### config.mk
export PLATFORM = ihp-sg13g2
export DESIGN_NAME = instr_fetch_unit
export DESIGN_NICKNAME = d
export VERILOG_FILES = /design/src/rtl/instr_fetch_unit.sv
export SDC_FILE = /design/constraint.sdc
export NUM_CORES = 1
export LEC_CHECK = 0
export BUFFER_PORTS_ARGS = -buffer_cell sg13g2_buf_2
export CAP_MARGIN = 10
export CORE_MARGIN = 22
export CORE_UTILIZATION = 52
export DETAILED_ROUTE_END_ITERATION = 6
export PLACE_DENSITY = 0.77
export SLEW_MARGIN = 20
export SYNTH_ARGS = -nofsm -noshare
export SYNTH_HDL_FRONTEND = slang
export SYNTH_HIERARCHICAL = 1
export SYNTH_SLANG_ARGS = --single-unit
export TNS_END_PERCENT = 100
### constraint.sdc
create_clock -name i_clk -period 3.2 [get_ports i_clk]
set_input_delay 0.64 -clock i_clk [delete_from_list [all_inputs] [get_ports i_clk]]
set_output_delay 0.64 -clock i_clk [all_outputs]
set_load 0.005 [all_outputs]
### src/rtl/instr_fetch_unit.sv
// Small circular buffer used for the instruction FIFO and the in-flight PC queue.
// Latency: a push is visible at the head one cycle later; clr empties it in one cycle.
// Backpressure: none internally, the owner must not push when full or pop when empty.
module ifu_fifo #(
    parameter int WIDTH = 32,
    parameter int DEPTH = 2
) (
    input  logic                     i_clk,
    input  logic                     i_reset,
    input  logic                     clr,
    input  logic                     push_vld,
    input  logic [WIDTH-1:0]         push_dat,
    input  logic                     pop_rdy,
    output logic [WIDTH-1:0]         head_dat,
    output logic [$clog2(DEPTH):0]   count
);
    localparam int AW = $clog2(DEPTH);

    logic [WIDTH-1:0] mem_q [DEPTH];
    logic [WIDTH-1:0] mem_d [DEPTH];
    logic [AW-1:0]    wr_ptr_q, wr_ptr_d;
    logic [AW-1:0]    rd_ptr_q, rd_ptr_d;
    logic [AW:0]      count_q, count_d;

    always_comb begin
        mem_d    = mem_q;
        wr_ptr_d = wr_ptr_q;
        rd_ptr_d = rd_ptr_q;
        count_d  = count_q;
        if (clr) begin
            wr_ptr_d = '0;
            rd_ptr_d = '0;
            count_d  = '0;
        end else begin
            if (push_vld) begin
                mem_d[wr_ptr_q] = push_dat;
                wr_ptr_d        = wr_ptr_q + AW'(1);
            end
            if (pop_rdy) begin
                rd_ptr_d = rd_ptr_q + AW'(1);
            end
            count_d = count_q + (AW+1)'(push_vld) - (AW+1)'(pop_rdy);
        end
    end

    always_ff @(posedge i_clk or posedge i_reset) begin
        if (i_reset) begin
            for (int i = 0; i < DEPTH; i++) begin
                mem_q[i] <= '0;
            end
            wr_ptr_q <= '0;
            rd_ptr_q <= '0;
            count_q  <= '0;
        end else begin
            mem_q    <= mem_d;
            wr_ptr_q <= wr_ptr_d;
            rd_ptr_q <= rd_ptr_d;
            count_q  <= count_d;
        end
    end

    assign head_dat = mem_q[rd_ptr_q];
    assign count    = count_q;
endmodule

// Fetch stage: issues word-aligned PC reads, pairs in-order responses with their PC, feeds decode.
// Latency: a response shows on o_instr* the cycle after it arrives; a redirect empties the output next cycle.
// Backpressure: requests held while outstanding + buffered reaches FIFO_DEPTH; responses are never stalled.
module instr_fetch_unit #(
    parameter int                    DATA_WIDTH = 32,
    parameter logic [DATA_WIDTH-1:0] RESET_PC   = '0,
    parameter int                    FIFO_DEPTH = 2
) (
    input  logic                  i_clk,
    input  logic                  i_reset,
    output logic                  o_imem_req_valid,
    input  logic                  i_imem_req_ready,
    output logic [DATA_WIDTH-1:0] o_imem_req_addr,
    input  logic                  i_imem_rsp_valid,
    input  logic [DATA_WIDTH-1:0] i_imem_rsp_data,
    output logic                  o_instr_valid,
    input  logic                  i_instr_ready,
    output logic [DATA_WIDTH-1:0] o_instr,
    output logic [DATA_WIDTH-1:0] o_instr_pc,
    input  logic                  i_redirect_valid,
    input  logic [DATA_WIDTH-1:0] i_redirect_pc
);
    localparam int CW = $clog2(FIFO_DEPTH) + 1;

    typedef enum logic [1:0] {S_IDLE, S_FETCH, S_FLUSH} state_e;

    state_e                  state_q, state_d;
    logic [DATA_WIDTH-1:0]   pc_q, pc_d;
    logic [CW-1:0]           outstanding_q, outstanding_d;
    logic [CW-1:0]           drop_cnt_q, drop_cnt_d;
    logic [CW-1:0]           fifo_count, pcq_count, rsp_dec;
    logic [DATA_WIDTH-1:0]   pcq_head;
    logic [2*DATA_WIDTH-1:0] fifo_head;
    logic                    req_fire, rsp_keep, instr_pop;
    logic                    unused_redirect_lsb;

    assign unused_redirect_lsb = ^i_redirect_pc[1:0];

    always_comb begin
        state_d          = state_q;
        pc_d             = pc_q;
        outstanding_d    = outstanding_q;
        drop_cnt_d       = drop_cnt_q;
        o_imem_req_valid = 1'b0;
        rsp_keep         = 1'b0;
        rsp_dec          = CW'(i_imem_rsp_valid);

        case (state_q)
            S_IDLE: state_d = S_FETCH;
            S_FETCH: begin
                o_imem_req_valid = (({1'b0, outstanding_q} + {1'b0, fifo_count}) < (CW+1)'(FIFO_DEPTH))
                                   && !i_redirect_valid;
                rsp_keep         = i_imem_rsp_valid && (pcq_count != '0);
            end
            S_FLUSH: begin
                // Every response here belongs to a request issued before the redirect.
                if (i_imem_rsp_valid) begin
                    drop_cnt_d = drop_cnt_q - CW'(1);
                    if (drop_cnt_q == CW'(1)) begin
                        state_d = S_FETCH;
                    end
                end
            end
            default: state_d = S_IDLE;
        endcase

        req_fire      = o_imem_req_valid && i_imem_req_ready;
        outstanding_d = outstanding_q + CW'(req_fire) - rsp_dec;
        if (req_fire) begin
            pc_d = pc_q + DATA_WIDTH'(4);
        end

        // A redirect overrides whatever the state logic decided this cycle.
        if (i_redirect_valid) begin
            pc_d          = {i_redirect_pc[DATA_WIDTH-1:2], 2'b00};
            drop_cnt_d    = outstanding_q - rsp_dec;
            outstanding_d = outstanding_q - rsp_dec;
            rsp_keep      = 1'b0;
            state_d       = (drop_cnt_d != '0) ? S_FLUSH : S_FETCH;
        end
    end

    always_ff @(posedge i_clk or posedge i_reset) begin
        if (i_reset) begin
            state_q       <= S_IDLE;
            pc_q          <= RESET_PC;
            outstanding_q <= '0;
            drop_cnt_q    <= '0;
        end else begin
            state_q       <= state_d;
            pc_q          <= pc_d;
            outstanding_q <= outstanding_d;
            drop_cnt_q    <= drop_cnt_d;
        end
    end

    assign instr_pop       = o_instr_valid && i_instr_ready && !i_redirect_valid;
    assign o_instr_valid   = (fifo_count != '0);
    assign o_imem_req_addr = pc_q;
    assign {o_instr_pc, o_instr} = fifo_head;

    ifu_fifo #(.WIDTH(2*DATA_WIDTH), .DEPTH(FIFO_DEPTH)) u_instr_fifo (
        .i_clk    (i_clk),
        .i_reset  (i_reset),
        .clr      (i_redirect_valid),
        .push_vld (rsp_keep),
        .push_dat ({pcq_head, i_imem_rsp_data}),
        .pop_rdy  (instr_pop),
        .head_dat (fifo_head),
        .count    (fifo_count)
    );

    ifu_fifo #(.WIDTH(DATA_WIDTH), .DEPTH(FIFO_DEPTH)) u_pc_queue (
        .i_clk    (i_clk),
        .i_reset  (i_reset),
        .clr      (i_redirect_valid),
        .push_vld (req_fire),
        .push_dat (pc_q),
        .pop_rdy  (rsp_keep),
        .head_dat (pcq_head),
        .count    (pcq_count)
    );
endmodule

# Word level (Yosys, flattened, before mapping)
# Index checks and enable logic that the tools add are counted.
# word_totals
register_bits	238
latch_bits	0
mem_bits_rw	0
mem_bits_ro	0
input_bits	70
output_inout_bits	98
word_cells	103
mem_count	0
# op_classes
add_sub_neg	14
n_mul	0
n_div	0
n_lt_le_gt_ge	7
n_eq_ne	6
n_shift	0
muxes	36
bitwise	5
n_reduce_logical	21
# op_table
op	count
$mux W64	4
$mux W32	6
$bwmux W128	1
$bwmux W64	1
$demux W64 S1	1
$add A32 B3 Y32 const B	1
$demux W32 S1	1
$mux W2	10
$reduce_bool A2 Y1	8
$mux W1	11
$ge A2 B2 Y1 const B	4
$not A1 Y2	4
$sub A2 B1 Y2	4
$logic_and A1 B1 Y1	7
$add A2 B1 Y2	3
$ne A3 B3 Y1 const B	2
$pmux W2 S3	1
$reduce_and A2 Y1	3
$add A1 B1 Y1 const B	4
$eq A2 B1 Y1 const B	2
$lt A2 B1 Y1 const B	2
$add A2 B2 Y3	1
$lt A3 B2 Y1 const B	1
$reduce_and A3 Y1	1
other kinds (6)	6

# Longest topological paths before layout
# Gate-level depths: netlist of run 1.
# logic_depth
depth_word	8
mapped_depth	9
depth_no_buf	8

# By module
# Netlist of run 1, hierarchy kept.
# modules_own_cells
module	instances	cells_each	area_per_inst_um2	seq_area_each_um2
ifu_fifo at u_instr_fifo	1	363	10699.5	6466.5
ifu_fifo at u_pc_queue	1	192	5405.1	3331.2
instr_fetch_unit	1	253	3882.7	1763.6

# Worst setup path after synthesis of run 1
# Ideal clock, no wire load.
# synth_path
path_type	input port to flip-flop
from	in i_redirect_valid
to	reg u_instr_fifo/mem_q[100] (netlist bit)
arrival_time_ps	1951
t_required_ps	3078
slack_ps	1127
path_stages	8
path_buffers	4
path_cell_list	buf_1 -> buf_1 -> nor3_1 -> inv_1 -> nor3_2 -> buf_8 -> buf_8 -> mux2_1
# synth_via
elab_chain_cells	2
word_cells_on_any_way	3
classes_between	1 x mux; 1 x bitwise; 1 x reduce/logical
# synth_rtl
item	line_no	source
start: declaration	85	input logic i_redirect_valid,
$mux W1	139	if (i_redirect_valid) begin
named net rsp_keep	99	logic req_fire, rsp_keep, instr_pop;
$reduce_and A2 Y1 (no line)	-	
end signal: assignment	55	mem_q <= mem_d;
end: declaration	19	logic [WIDTH-1:0] mem_q [DEPTH];
# The timed path passes the listed nets, and every way through them passes these cells.
# A chain may end at the register's enable or synchronous reset.

# Final worst setup path of run 1
# layout_path
from	in i_redirect_valid
to	reg u_pc_queue/mem_q[33] (netlist bit)
# layout_via
elab_chain_cells	5
word_cells_on_any_way	6
classes_between	1 x mux; 1 x bitwise; 4 x reduce/logical
# layout_rtl
item	line_no	source
$logic_not A1 Y1	117	&& !i_redirect_valid;
$logic_and A1 B1 Y1	117	
$mux W1	113	case (state_q)
$logic_and A1 B1 Y1	132	req_fire = o_imem_req_valid && i_imem_req_ready;
named net req_fire	99	
$reduce_and A2 Y1 (no line)	-	
end signal: assignment	55	
end: declaration	19	
# The timed path passes the listed nets, and every way through them passes these cells.

==> results.toml, run 1 <==
[run_status]
status = "finished, final reports clean"

[power]
ir_drop_mv = 4.58
power.density_nw_per_um2 = 343
p_leak_nw = 1090

[floorplanning]
nWellTaps = 0
rows = 51
die_w_um = 240
ioPinCount = 168
initial_core_util_pct = 52.9
die_area_um2 = 57600
core-area_um2 = 37800
die_h_um = 240

[timing]
finalCriticalPeriod_ns = 2.20
rsz0062_at_grt = "no"
hold_viol = 0
fmax_mhz = 454
drv_fanout = 0
hold_ws_ns = 0.296
final.setup.worst_slack_ns = 0.995
finalSetupViolations = 0
maxSlewViolCount = 0
slew_headroom_pct = 81.2
setup_tns_ns = 0
skew_ns = 0.00495
max_slew.worst_pin.slew_ns = 0.471
min_period_over_period_pct = 68.9

[grt]
grt_usage_pct = 7.91
grt_pass1_vias = 7170
grt-ovfl-total = 0
antenna_found_initial = 0
grt_first_pass_wirelength_um = 52500
grt_max_degree = 9

[clock_tree]
clock-sinks = 236
cts_buffers = 39
ctsLongestPathBuffers = 3
hold_buffers = 0
cts_tree = "built"
clockRootBuffer = "buf_8"
clkTransAtPathRegs_ns = 0.02
cts_htree_levels = 3
post_cts_resized = 0
clk_latency_ns = 0.29
postCtsSetupBuffers = 0

[flow_run]
cap_violations = 0

[worst_setup_path]
required_ns = 3.37
startpoint_type = "input pin"
worst_setup_path_end_kind = "register"
crit_type = "in2reg"
r2r_start = "outstanding_q[1]"
cp.arrival_ns = 2.38
crit_fanout = 8
cp-startpoint = "i_redirect_valid"

[routing]
drt_iter0_drc = 241
drt-total-wl_um = 34600
drt.antenna.violating_nets = 0
viasPerCell = 6.09
wl_metal3_um = 16300
dr.pass1.iters = 4
num_vias = 6551
drt-metal2-wl_um = 17900
wire_per_inst_um = 32.1
drc = 0
wl_metal4_um = 379

[logic_synthesis]
netlist.area_leader.share_pct = 57.8
ys_ff_latch = 236
ys_warn_count = 5
synth.area.top_cells = "dfrbpq_1, mux2_1, o21ai_1, buf_16, buf_8"
yosysTopAreaCell = "dfrbpq_1"
netlist_area_um2 = 20000
yosysSeqAreaShare_pct = 57.8
synth_cell_types = 32
synth.avg_cell_area_um2 = 24.7
syn_inst = 808

[placed_design]
gp_congestion = 0.556
port-buffer-count = 163
placement.cell_area_um2 = 21400
dp_hpwl_um = 26800
dp_slack_ns = 0.702

[final_layout]
area_delta_synth_final_pct = 15.6
final_core_util_pct = 61.2
nNetsFinal = 1145
fin_area_um2 = 23100
fill_cells = 1763
final_layout_size_suffix_gt1_share_pct = 20.3
antenna_cells = 0

[hold_path]
worstHoldStart = "state_q[1]"
hold_path.class = "reg2reg"
[final cells by class]
| class | instances | area [um^2] | area share, % |
|---|---|---|---|
| inverters | 19 | 114 | 0.495 |
| clock inverters | 1 | 10.9 | 0.0471 |
| multi-input cells | 506 | 7470 | 32.3 |
| repair buffers | 267 | 2250 | 9.73 |
| tie cells | 6 | 43.5 | 0.188 |
| flip-flops and latches | 236 | 11600 | 50.0 |
| clock buffers | 41 | 1660 | 7.20 |
[per-layer routing]
metal	track usage, %	vias to the layer above	share of wire, %
Metal1	-	3586	-
Metal2	19.0	2905	52
Metal3	13.2	58	47
Metal4	0	2	1.1
Metal5	0	-	0.0058
[synthesized netlist by cell type, drive strengths merged]
cell type,count
nand2,37
and3,3
or3,1
nor3,9
a22oi,6
nand3,10
inv,19
and2,9
mux2,293
nor2b,7
buf,46
xor2,20
or4,1
nor2,20
xnor2,14
dfrbpq,236
nand4,22
tielo,1
o21ai,36
a21oi,6
or2,2
a221oi,1
nor4,4
nand3b,4
nand2b,1
[sequential cells by signal (all words and copies together), names as in the netlist]
name and cells:
o_imem_req_addr 30, state_q 2, u_instr_fifo/count 2, u_pc_queue/rd_ptr_q 1, u_pc_queue/wr_ptr_q 1, outstanding_q 2
u_instr_fifo/mem_q 128, drop_cnt_q 2, u_pc_queue/count 2, u_pc_queue/mem_q 64, u_instr_fifo/wr_ptr_q 1, u_instr_fifo/rd_ptr_q 1
[final timing paths]
path	cells after the start	endpoint	slack, ns
min in group asynchronous	2	o_imem_req_addr[2]	0.66
worst min register to register	1	state_q[0]	0.30
worst max register to register	10	u_pc_queue/mem_q[33]	1.11
max in group asynchronous	6	u_instr_fifo/mem_q[30]	1.66
worst max-delay path	10	u_pc_queue/mem_q[33]	1.0
worst min-delay path	1	state_q[0]	0.30
[cells by family after synthesis]
group / after synthesis / share of synthesized area, %
other: 1 / 0.0363
xor gates and xnor gates: 34 / 2.47
AOI/OAI and AO/OA: 49 / 2.30
buffers and inverters: 65 / 4.76
DFF: 236 / 57.8
and+or+nand+nor: 130 / 5.97
muxes: 293 / 26.6
[report_power, final]
part / switching (W) / internal [W]
sequential: 0.000172 / 0.00452
combinational: 0.000317 / 0.000437
clock: 0.000822 / 0.00166
[critical path: stages]
cell and delay, ns:
buf_2 0.11, or4_1 0.27, inv_1 0.13, nand2_1 0.22, inv_4 0.09, inv_4 0.04, nor3_2 0.25, buf_1 0.17
buf_1 0.24, mux2_1 0.21
[through the flow]
step	power, W	instances
finish	0.00792	1076
floorplan	0.00519	813
CTS	0.00797	1076
global placement	0.00546	1034
detailed placement	0.00549	1034
global route	0.00818	1076
[cell usage in the layout (no fill, tap or decap)]
master,count
a21oi_1,6
a221oi_1,1
a22oi_1,6
and2_1,9
and3_1,3
buf_1,99
buf_16,32
buf_2,167
buf_4,1
buf_8,9
dfrbpq_1,236
inv_1,17
inv_4,3
mux2_1,291
mux2_2,2
nand2_1,37
nand2b_1,1
nand3_1,10
nand3b_1,4
nand4_1,22
nor2_1,20
nor2b_1,7
nor3_1,7
nor3_2,2
nor4_1,2
nor4_2,2
o21ai_1,36
or2_1,2
or3_1,1
or4_1,1
tielo,6
xnor2_1,14
xor2_1,20
Note: power is estimated with default switching activity, not from simulation.
==> run 2: changes to the inputs <==
==> constraint.sdc (replaced) <==
create_clock -name i_clk -period 1.98 [get_ports i_clk]
set_input_delay 0.396 -clock i_clk [delete_from_list [all_inputs] [get_ports i_clk]]
set_output_delay 0.396 -clock i_clk [all_outputs]
set_load 0.005 [all_outputs]
==> run 2 against run 1 <==
Against the previous run: final cell count increased by 1.0%; clock skew is 0.00076 ns higher; sequential share of layout area is 0.37 points lower; hold slack got worse by 0.023 ns; clock-buffer cell count unchanged; non-clock buffer count rose by 11; critical path depth is 1 lower; global-route usage is essentially flat; die area is the same; flip-flop and latch count unchanged; wire length grew 0.18%; core utilization up 0.46 points; critical endpoint is now u_pc_queue/mem_q[62]; largest power group unchanged; highest routed layer is now Metal4.
==> results.toml, run 2 (synthesis gave the netlist of run 1 again) <==
[clock_tree]
clk_latency_ns = 0.29
hold_buffers = 0
ctsLongestPathBuffers = 3
cts_buffers = 39
cts_htree_levels = 3
postCtsSetupBuffers = 0
post_cts_resized = 0
clock-sinks = 236
clockRootBuffer = "buf_8"
cts_tree = "built"
clkTransAtPathRegs_ns = 0.02

[grt]
use_metal2_pct = 18.8
metal3_usage_pct = 13.3
grt-ovfl-total = 0
busiest_layer = "Metal2"
antenna_found_initial = 0
grt_max_degree = 9
grt_pass1_vias = 7296
grt_usage_pct = 7.89
grt_first_pass_wirelength_um = 52900
grt_use_metal4_pct = 0

[power]
share_seq_of_total_power_pct = 59.1
p_sw_share_pct = 16.6
power_w = 0.0128
ir_drop_mv = 8.00
power.density_nw_per_um2 = 551
p_leak_nw = 1090
clock_power_share_pct = 31.3
comb_power_share_pct = 9.6
cellInternalPower_w = 0.0107
power.switching_w = 0.00213

[floorplanning]
nWellTaps = 0
initial_core_util_pct = 52.9
die_h_um = 240
die_w_um = 240
rows = 51
core-area_um2 = 37800
die_area_um2 = 57600
ioPinCount = 168

[timing]
drv_fanout = 0
setup_tns_ns = 0
hold_viol = 0
skew_ns = 0.00571
slew_headroom_pct = 87.0
finalCriticalPeriod_ns = 1.74
max_slew.worst_pin.slew_ns = 0.326
min_period_over_period_pct = 88.0
finalSetupViolations = 0
hold_ws_ns = 0.273
final.setup.worst_slack_ns = 0.238
rsz0062_at_grt = "no"
fmax_mhz = 574
maxSlewViolCount = 0

[routing]
viasPerCell = 6.07
wire_per_inst_um = 31.9
drt.antenna.violating_nets = 0
dr.pass1.iters = 4
drt-total-wl_um = 34600
num_vias = 6598
drt_iter0_drc = 269
drc = 0

[placed_design]
gp_congestion = 0.557
dp_slack_ns = 0.0876
port-buffer-count = 163
dp_hpwl_um = 27200

[final_layout]
layout_commonest_cell = "mux2_1"
largest_reg_flops = 128
top_register = "u_instr_fifo/mem_q"
antenna_cells = 0
final_cell_mix = "mux2_1, dfrbpq_1, buf_2, buf_1, nand2_1"
final_layout_size_suffix_gt1_share_pct = 21.8
nNetsFinal = 1156
area_delta_synth_final_pct = 16.5

[worst_setup_path]
crit_fanout = 8
crit_type = "reg2reg"
startpoint_type = "register"
cp.arrival_ns = 1.91
worst_setup_path_end_kind = "register"
required_ns = 2.15

[hold_path]
hold_path.class = "in2reg"

[flow_run]
cap_violations = 0

[run_status]
status = "finished, final reports clean"
==> run 2: power groups by stage <==
| stage | registers, W | logic, W | clock network [W] |
|---|---|---|---|
| finish | 0.00758 | 0.00124 | 0.00401 |
| global route | 0.00764 | 0.00137 | 0.00422 |
| CTS | 0.00758 | 0.00126 | 0.00406 |
| detailed placement | 0.00763 | 0.00125 | 0 |
| global placement | 0.00761 | 0.00122 | 0 |
| floorplan | 0.00754 | 0.000835 | 0 |
==> run 2: metal layers <==
layer	vias up	wire, um
Metal1	3627	-
Metal3	46	16400
Metal5	-	0
Metal2	2925	18000
Metal4	0	229
==> run 2: cell type report <==
| class | count | area (um^2) |
|---|---|---|
| clock buffer | 41 | 1660 |
| clock inverter | 1 | 10.9 |
| timing repair buffer | 278 | 2420 |
| inverter | 19 | 116 |
| tie | 6 | 43.5 |
| sequential | 236 | 11600 |
| fill | 1750 | 14500 |
| multi-input combinational | 506 | 7470 |
==> run 2: path summary, 6_finish.rpt <==
kind	startpoint	to	slack (ns)	depth (start not counted)
max reg2reg	outstanding_q[1]	u_pc_queue/mem_q[62]	0.24	9
min reg2reg	state_q[1]	state_q[0]	0.30	1
min in group asynchronous	i_reset	u_instr_fifo/mem_q[119]	0.41	2
max	outstanding_q[1]	u_pc_queue/mem_q[62]	0.24	9
min	i_redirect_pc[11]	o_imem_req_addr[11]	0.27	3
max in group asynchronous	i_reset	u_instr_fifo/mem_q[27]	1.03	4
==> run 2: worst max-delay path, stage by stage (launching register included) <==
cell	delay (ns)
dfrbpq_1	0.22
or2_1	0.17
or4_1	0.24
inv_1	0.12
nand2_1	0.14
inv_4	0.05
inv_4	0.03
nor3_2	0.22
buf_2	0.23
mux2_2	0.20
==> run 2: metrics by stage <==
step,instance area [um^2],utilization [%],cells
floorplan,20000,-,813
global placement,21600,57.2,1045
detailed placement,21600,57.2,1045
CTS,23300,61.7,1087
global route,23300,61.7,1087
finish,23300,61.7,1087
==> run 3: changes to the inputs <==
--- a/config.mk
+++ b/config.mk
@@ -10,6 +10,7 @@
 export CORE_MARGIN = 22
 export CORE_UTILIZATION = 52
 export DETAILED_ROUTE_END_ITERATION = 6
+export MAX_ROUTING_LAYER = Metal4
 export PLACE_DENSITY = 0.77
 export SLEW_MARGIN = 20
 export SYNTH_ARGS = -nofsm -noshare
==> run 3 against run 2 <==
Against the previous run: worst setup slack lost 0.0013 ns; sequential power barely moved; cell area is the same; critical path depth unchanged; core utilization is the same; sequential share of layout area is the same; clock-buffer cell count stayed put; hold slack hardly changed; combinational power is essentially flat; highest routed layer unchanged.
==> results.toml, run 3 (synthesis gave the netlist of run 1 again) <==
[worst_setup_path]
crit_type = "reg2reg"
r2r_start = "outstanding_q[1]"
cp-endpoint = "u_pc_queue/mem_q[62]"
crit_fanout = 8
reg2reg_slack_ns = 0.24
r2r_cells = 9
startpoint_type = "register"
cp.arrival_ns = 1.91
cp-startpoint = "outstanding_q[1]"
worst_setup_path_end_kind = "register"
required_ns = 2.15
r2r_end = "u_pc_queue/mem_q[62]"

[timing]
fmax_mhz = 574
min_period_over_period_pct = 88.0
hold_viol = 0
drv_fanout = 0
slew_headroom_pct = 87.0
setup_tns_ns = 0
max_slew.worst_pin.slew_ns = 0.327
rsz0062_at_grt = "no"
finalSetupViolations = 0
maxSlewViolCount = 0
skew_ns = 0.00575
finalCriticalPeriod_ns = 1.74
hold_ws_ns = 0.273

[final_layout]
top_register = "u_instr_fifo/mem_q"
final_layout_size_suffix_gt1_share_pct = 21.8
nNetsFinal = 1156
fill_cells = 1750
final_cell_mix = "mux2_1, dfrbpq_1, buf_2, buf_1, nand2_1"
area_delta_synth_final_pct = 16.5
layoutNonFillerInstCount = 1087
largest_reg_flops = 128
fin_area_um2 = 23300
final_core_util_pct = 61.7
antenna_cells = 0
layout_commonest_cell = "mux2_1"

[clock_tree]
clk_latency_ns = 0.29
cts_htree_levels = 3
clkTransAtPathRegs_ns = 0.02
cts_buffers = 39
ctsLongestPathBuffers = 3
hold_buffers = 0
post_cts_resized = 0
postCtsSetupBuffers = 0
clockRootBuffer = "buf_8"
cts_tree = "built"
clock-sinks = 236

[routing]
drc = 0
drt.antenna.violating_nets = 0
wire_per_inst_um = 31.8
drt_iter0_drc = 256
dr.pass1.iters = 4
viasPerCell = 6.09
num_vias = 6623
drt-total-wl_um = 34500

[floorplanning]
die_h_um = 240
die_area_um2 = 57600
nWellTaps = 0
initial_core_util_pct = 52.9
core-area_um2 = 37800
die_w_um = 240
ioPinCount = 168
rows = 51

[grt]
grt_max_degree = 9
grt_first_pass_wirelength_um = 52900
antenna_found_initial = 0
grt_pass1_vias = 7347
grt_usage_pct = 10.9
grt-ovfl-total = 0

[power]
p_leak_nw = 1090
power.density_nw_per_um2 = 551
ir_drop_mv = 7.97

[placed_design]
post-place-cells = 1045
dp_hpwl_um = 27200
port-buffer-count = 163
gp_congestion = 0.694
placement.cell_area_um2 = 21600

[hold_path]
hold_path.class = "in2reg"

[flow_run]
cap_violations = 0

[run_status]
status = "finished, final reports clean"
run 3: worst min path at each step:
stage | startpoint | to | slack [ns] | cells after the start
floorplan | state_q[1] | state_q[0] | 0.26 | 1
global placement | state_q[1] | state_q[0] | 0.28 | 1
detailed placement | state_q[1] | state_q[0] | 0.30 | 1
CTS | i_redirect_pc[27] | o_imem_req_addr[27] | 0.25 | 3
global route | i_redirect_pc[21] | o_imem_req_addr[21] | 0.24 | 3
finish | i_redirect_pc[11] | o_imem_req_addr[11] | 0.27 | 3
run 3: layout make-up:
class	count	area, um^2	area share, %
Sequential cell	236	11600	49.7
Multi-Input combinational cell	506	7470	32.1
Timing Repair Buffer	278	2420	10.4
Clock buffer	41	1660	7.15
Inverter	19	116	0.499
Tie cell	6	43.5	0.187
Clock inverter	1	10.9	0.0468
run 3: routing by layer:
layer / up-vias / wire length, um / GRT usage (%)
Metal5: - / 0 / -
Metal4: 0 / 217 / 0
Metal3: 38 / 16400 / 13.3
Metal2: 2954 / 18000 / 18.8
Metal1: 3631 / - / -
run 3: through the flow:
stage,power (W),setup slack (ns)
2_1_floorplan,0.00837,0.151
3_3_place_gp,0.00883,0.0994
3_5_place_dp,0.00888,0.0876
4_1_cts,0.0129,0.224
5_1_grt,0.0132,0.141
6_report,0.0128,0.237
run 3: report_power, final:
| part | internal (W) | total, W | switching, W |
|---|---|---|---|
| sequential | 0.00730 | 0.00758 | 0.000277 |
| combinational | 0.000712 | 0.00124 | 0.000527 |
| clock | 0.00268 | 0.00401 | 0.00133 |
run 3: worst max-delay path: stages (launching register included):
cell and delay, ns:
dfrbpq_1 0.22, or2_1 0.17, or4_1 0.25, inv_1 0.12, nand2_1 0.14, inv_4 0.05, inv_4 0.03, nor3_2 0.22
buf_2 0.23, mux2_2 0.20
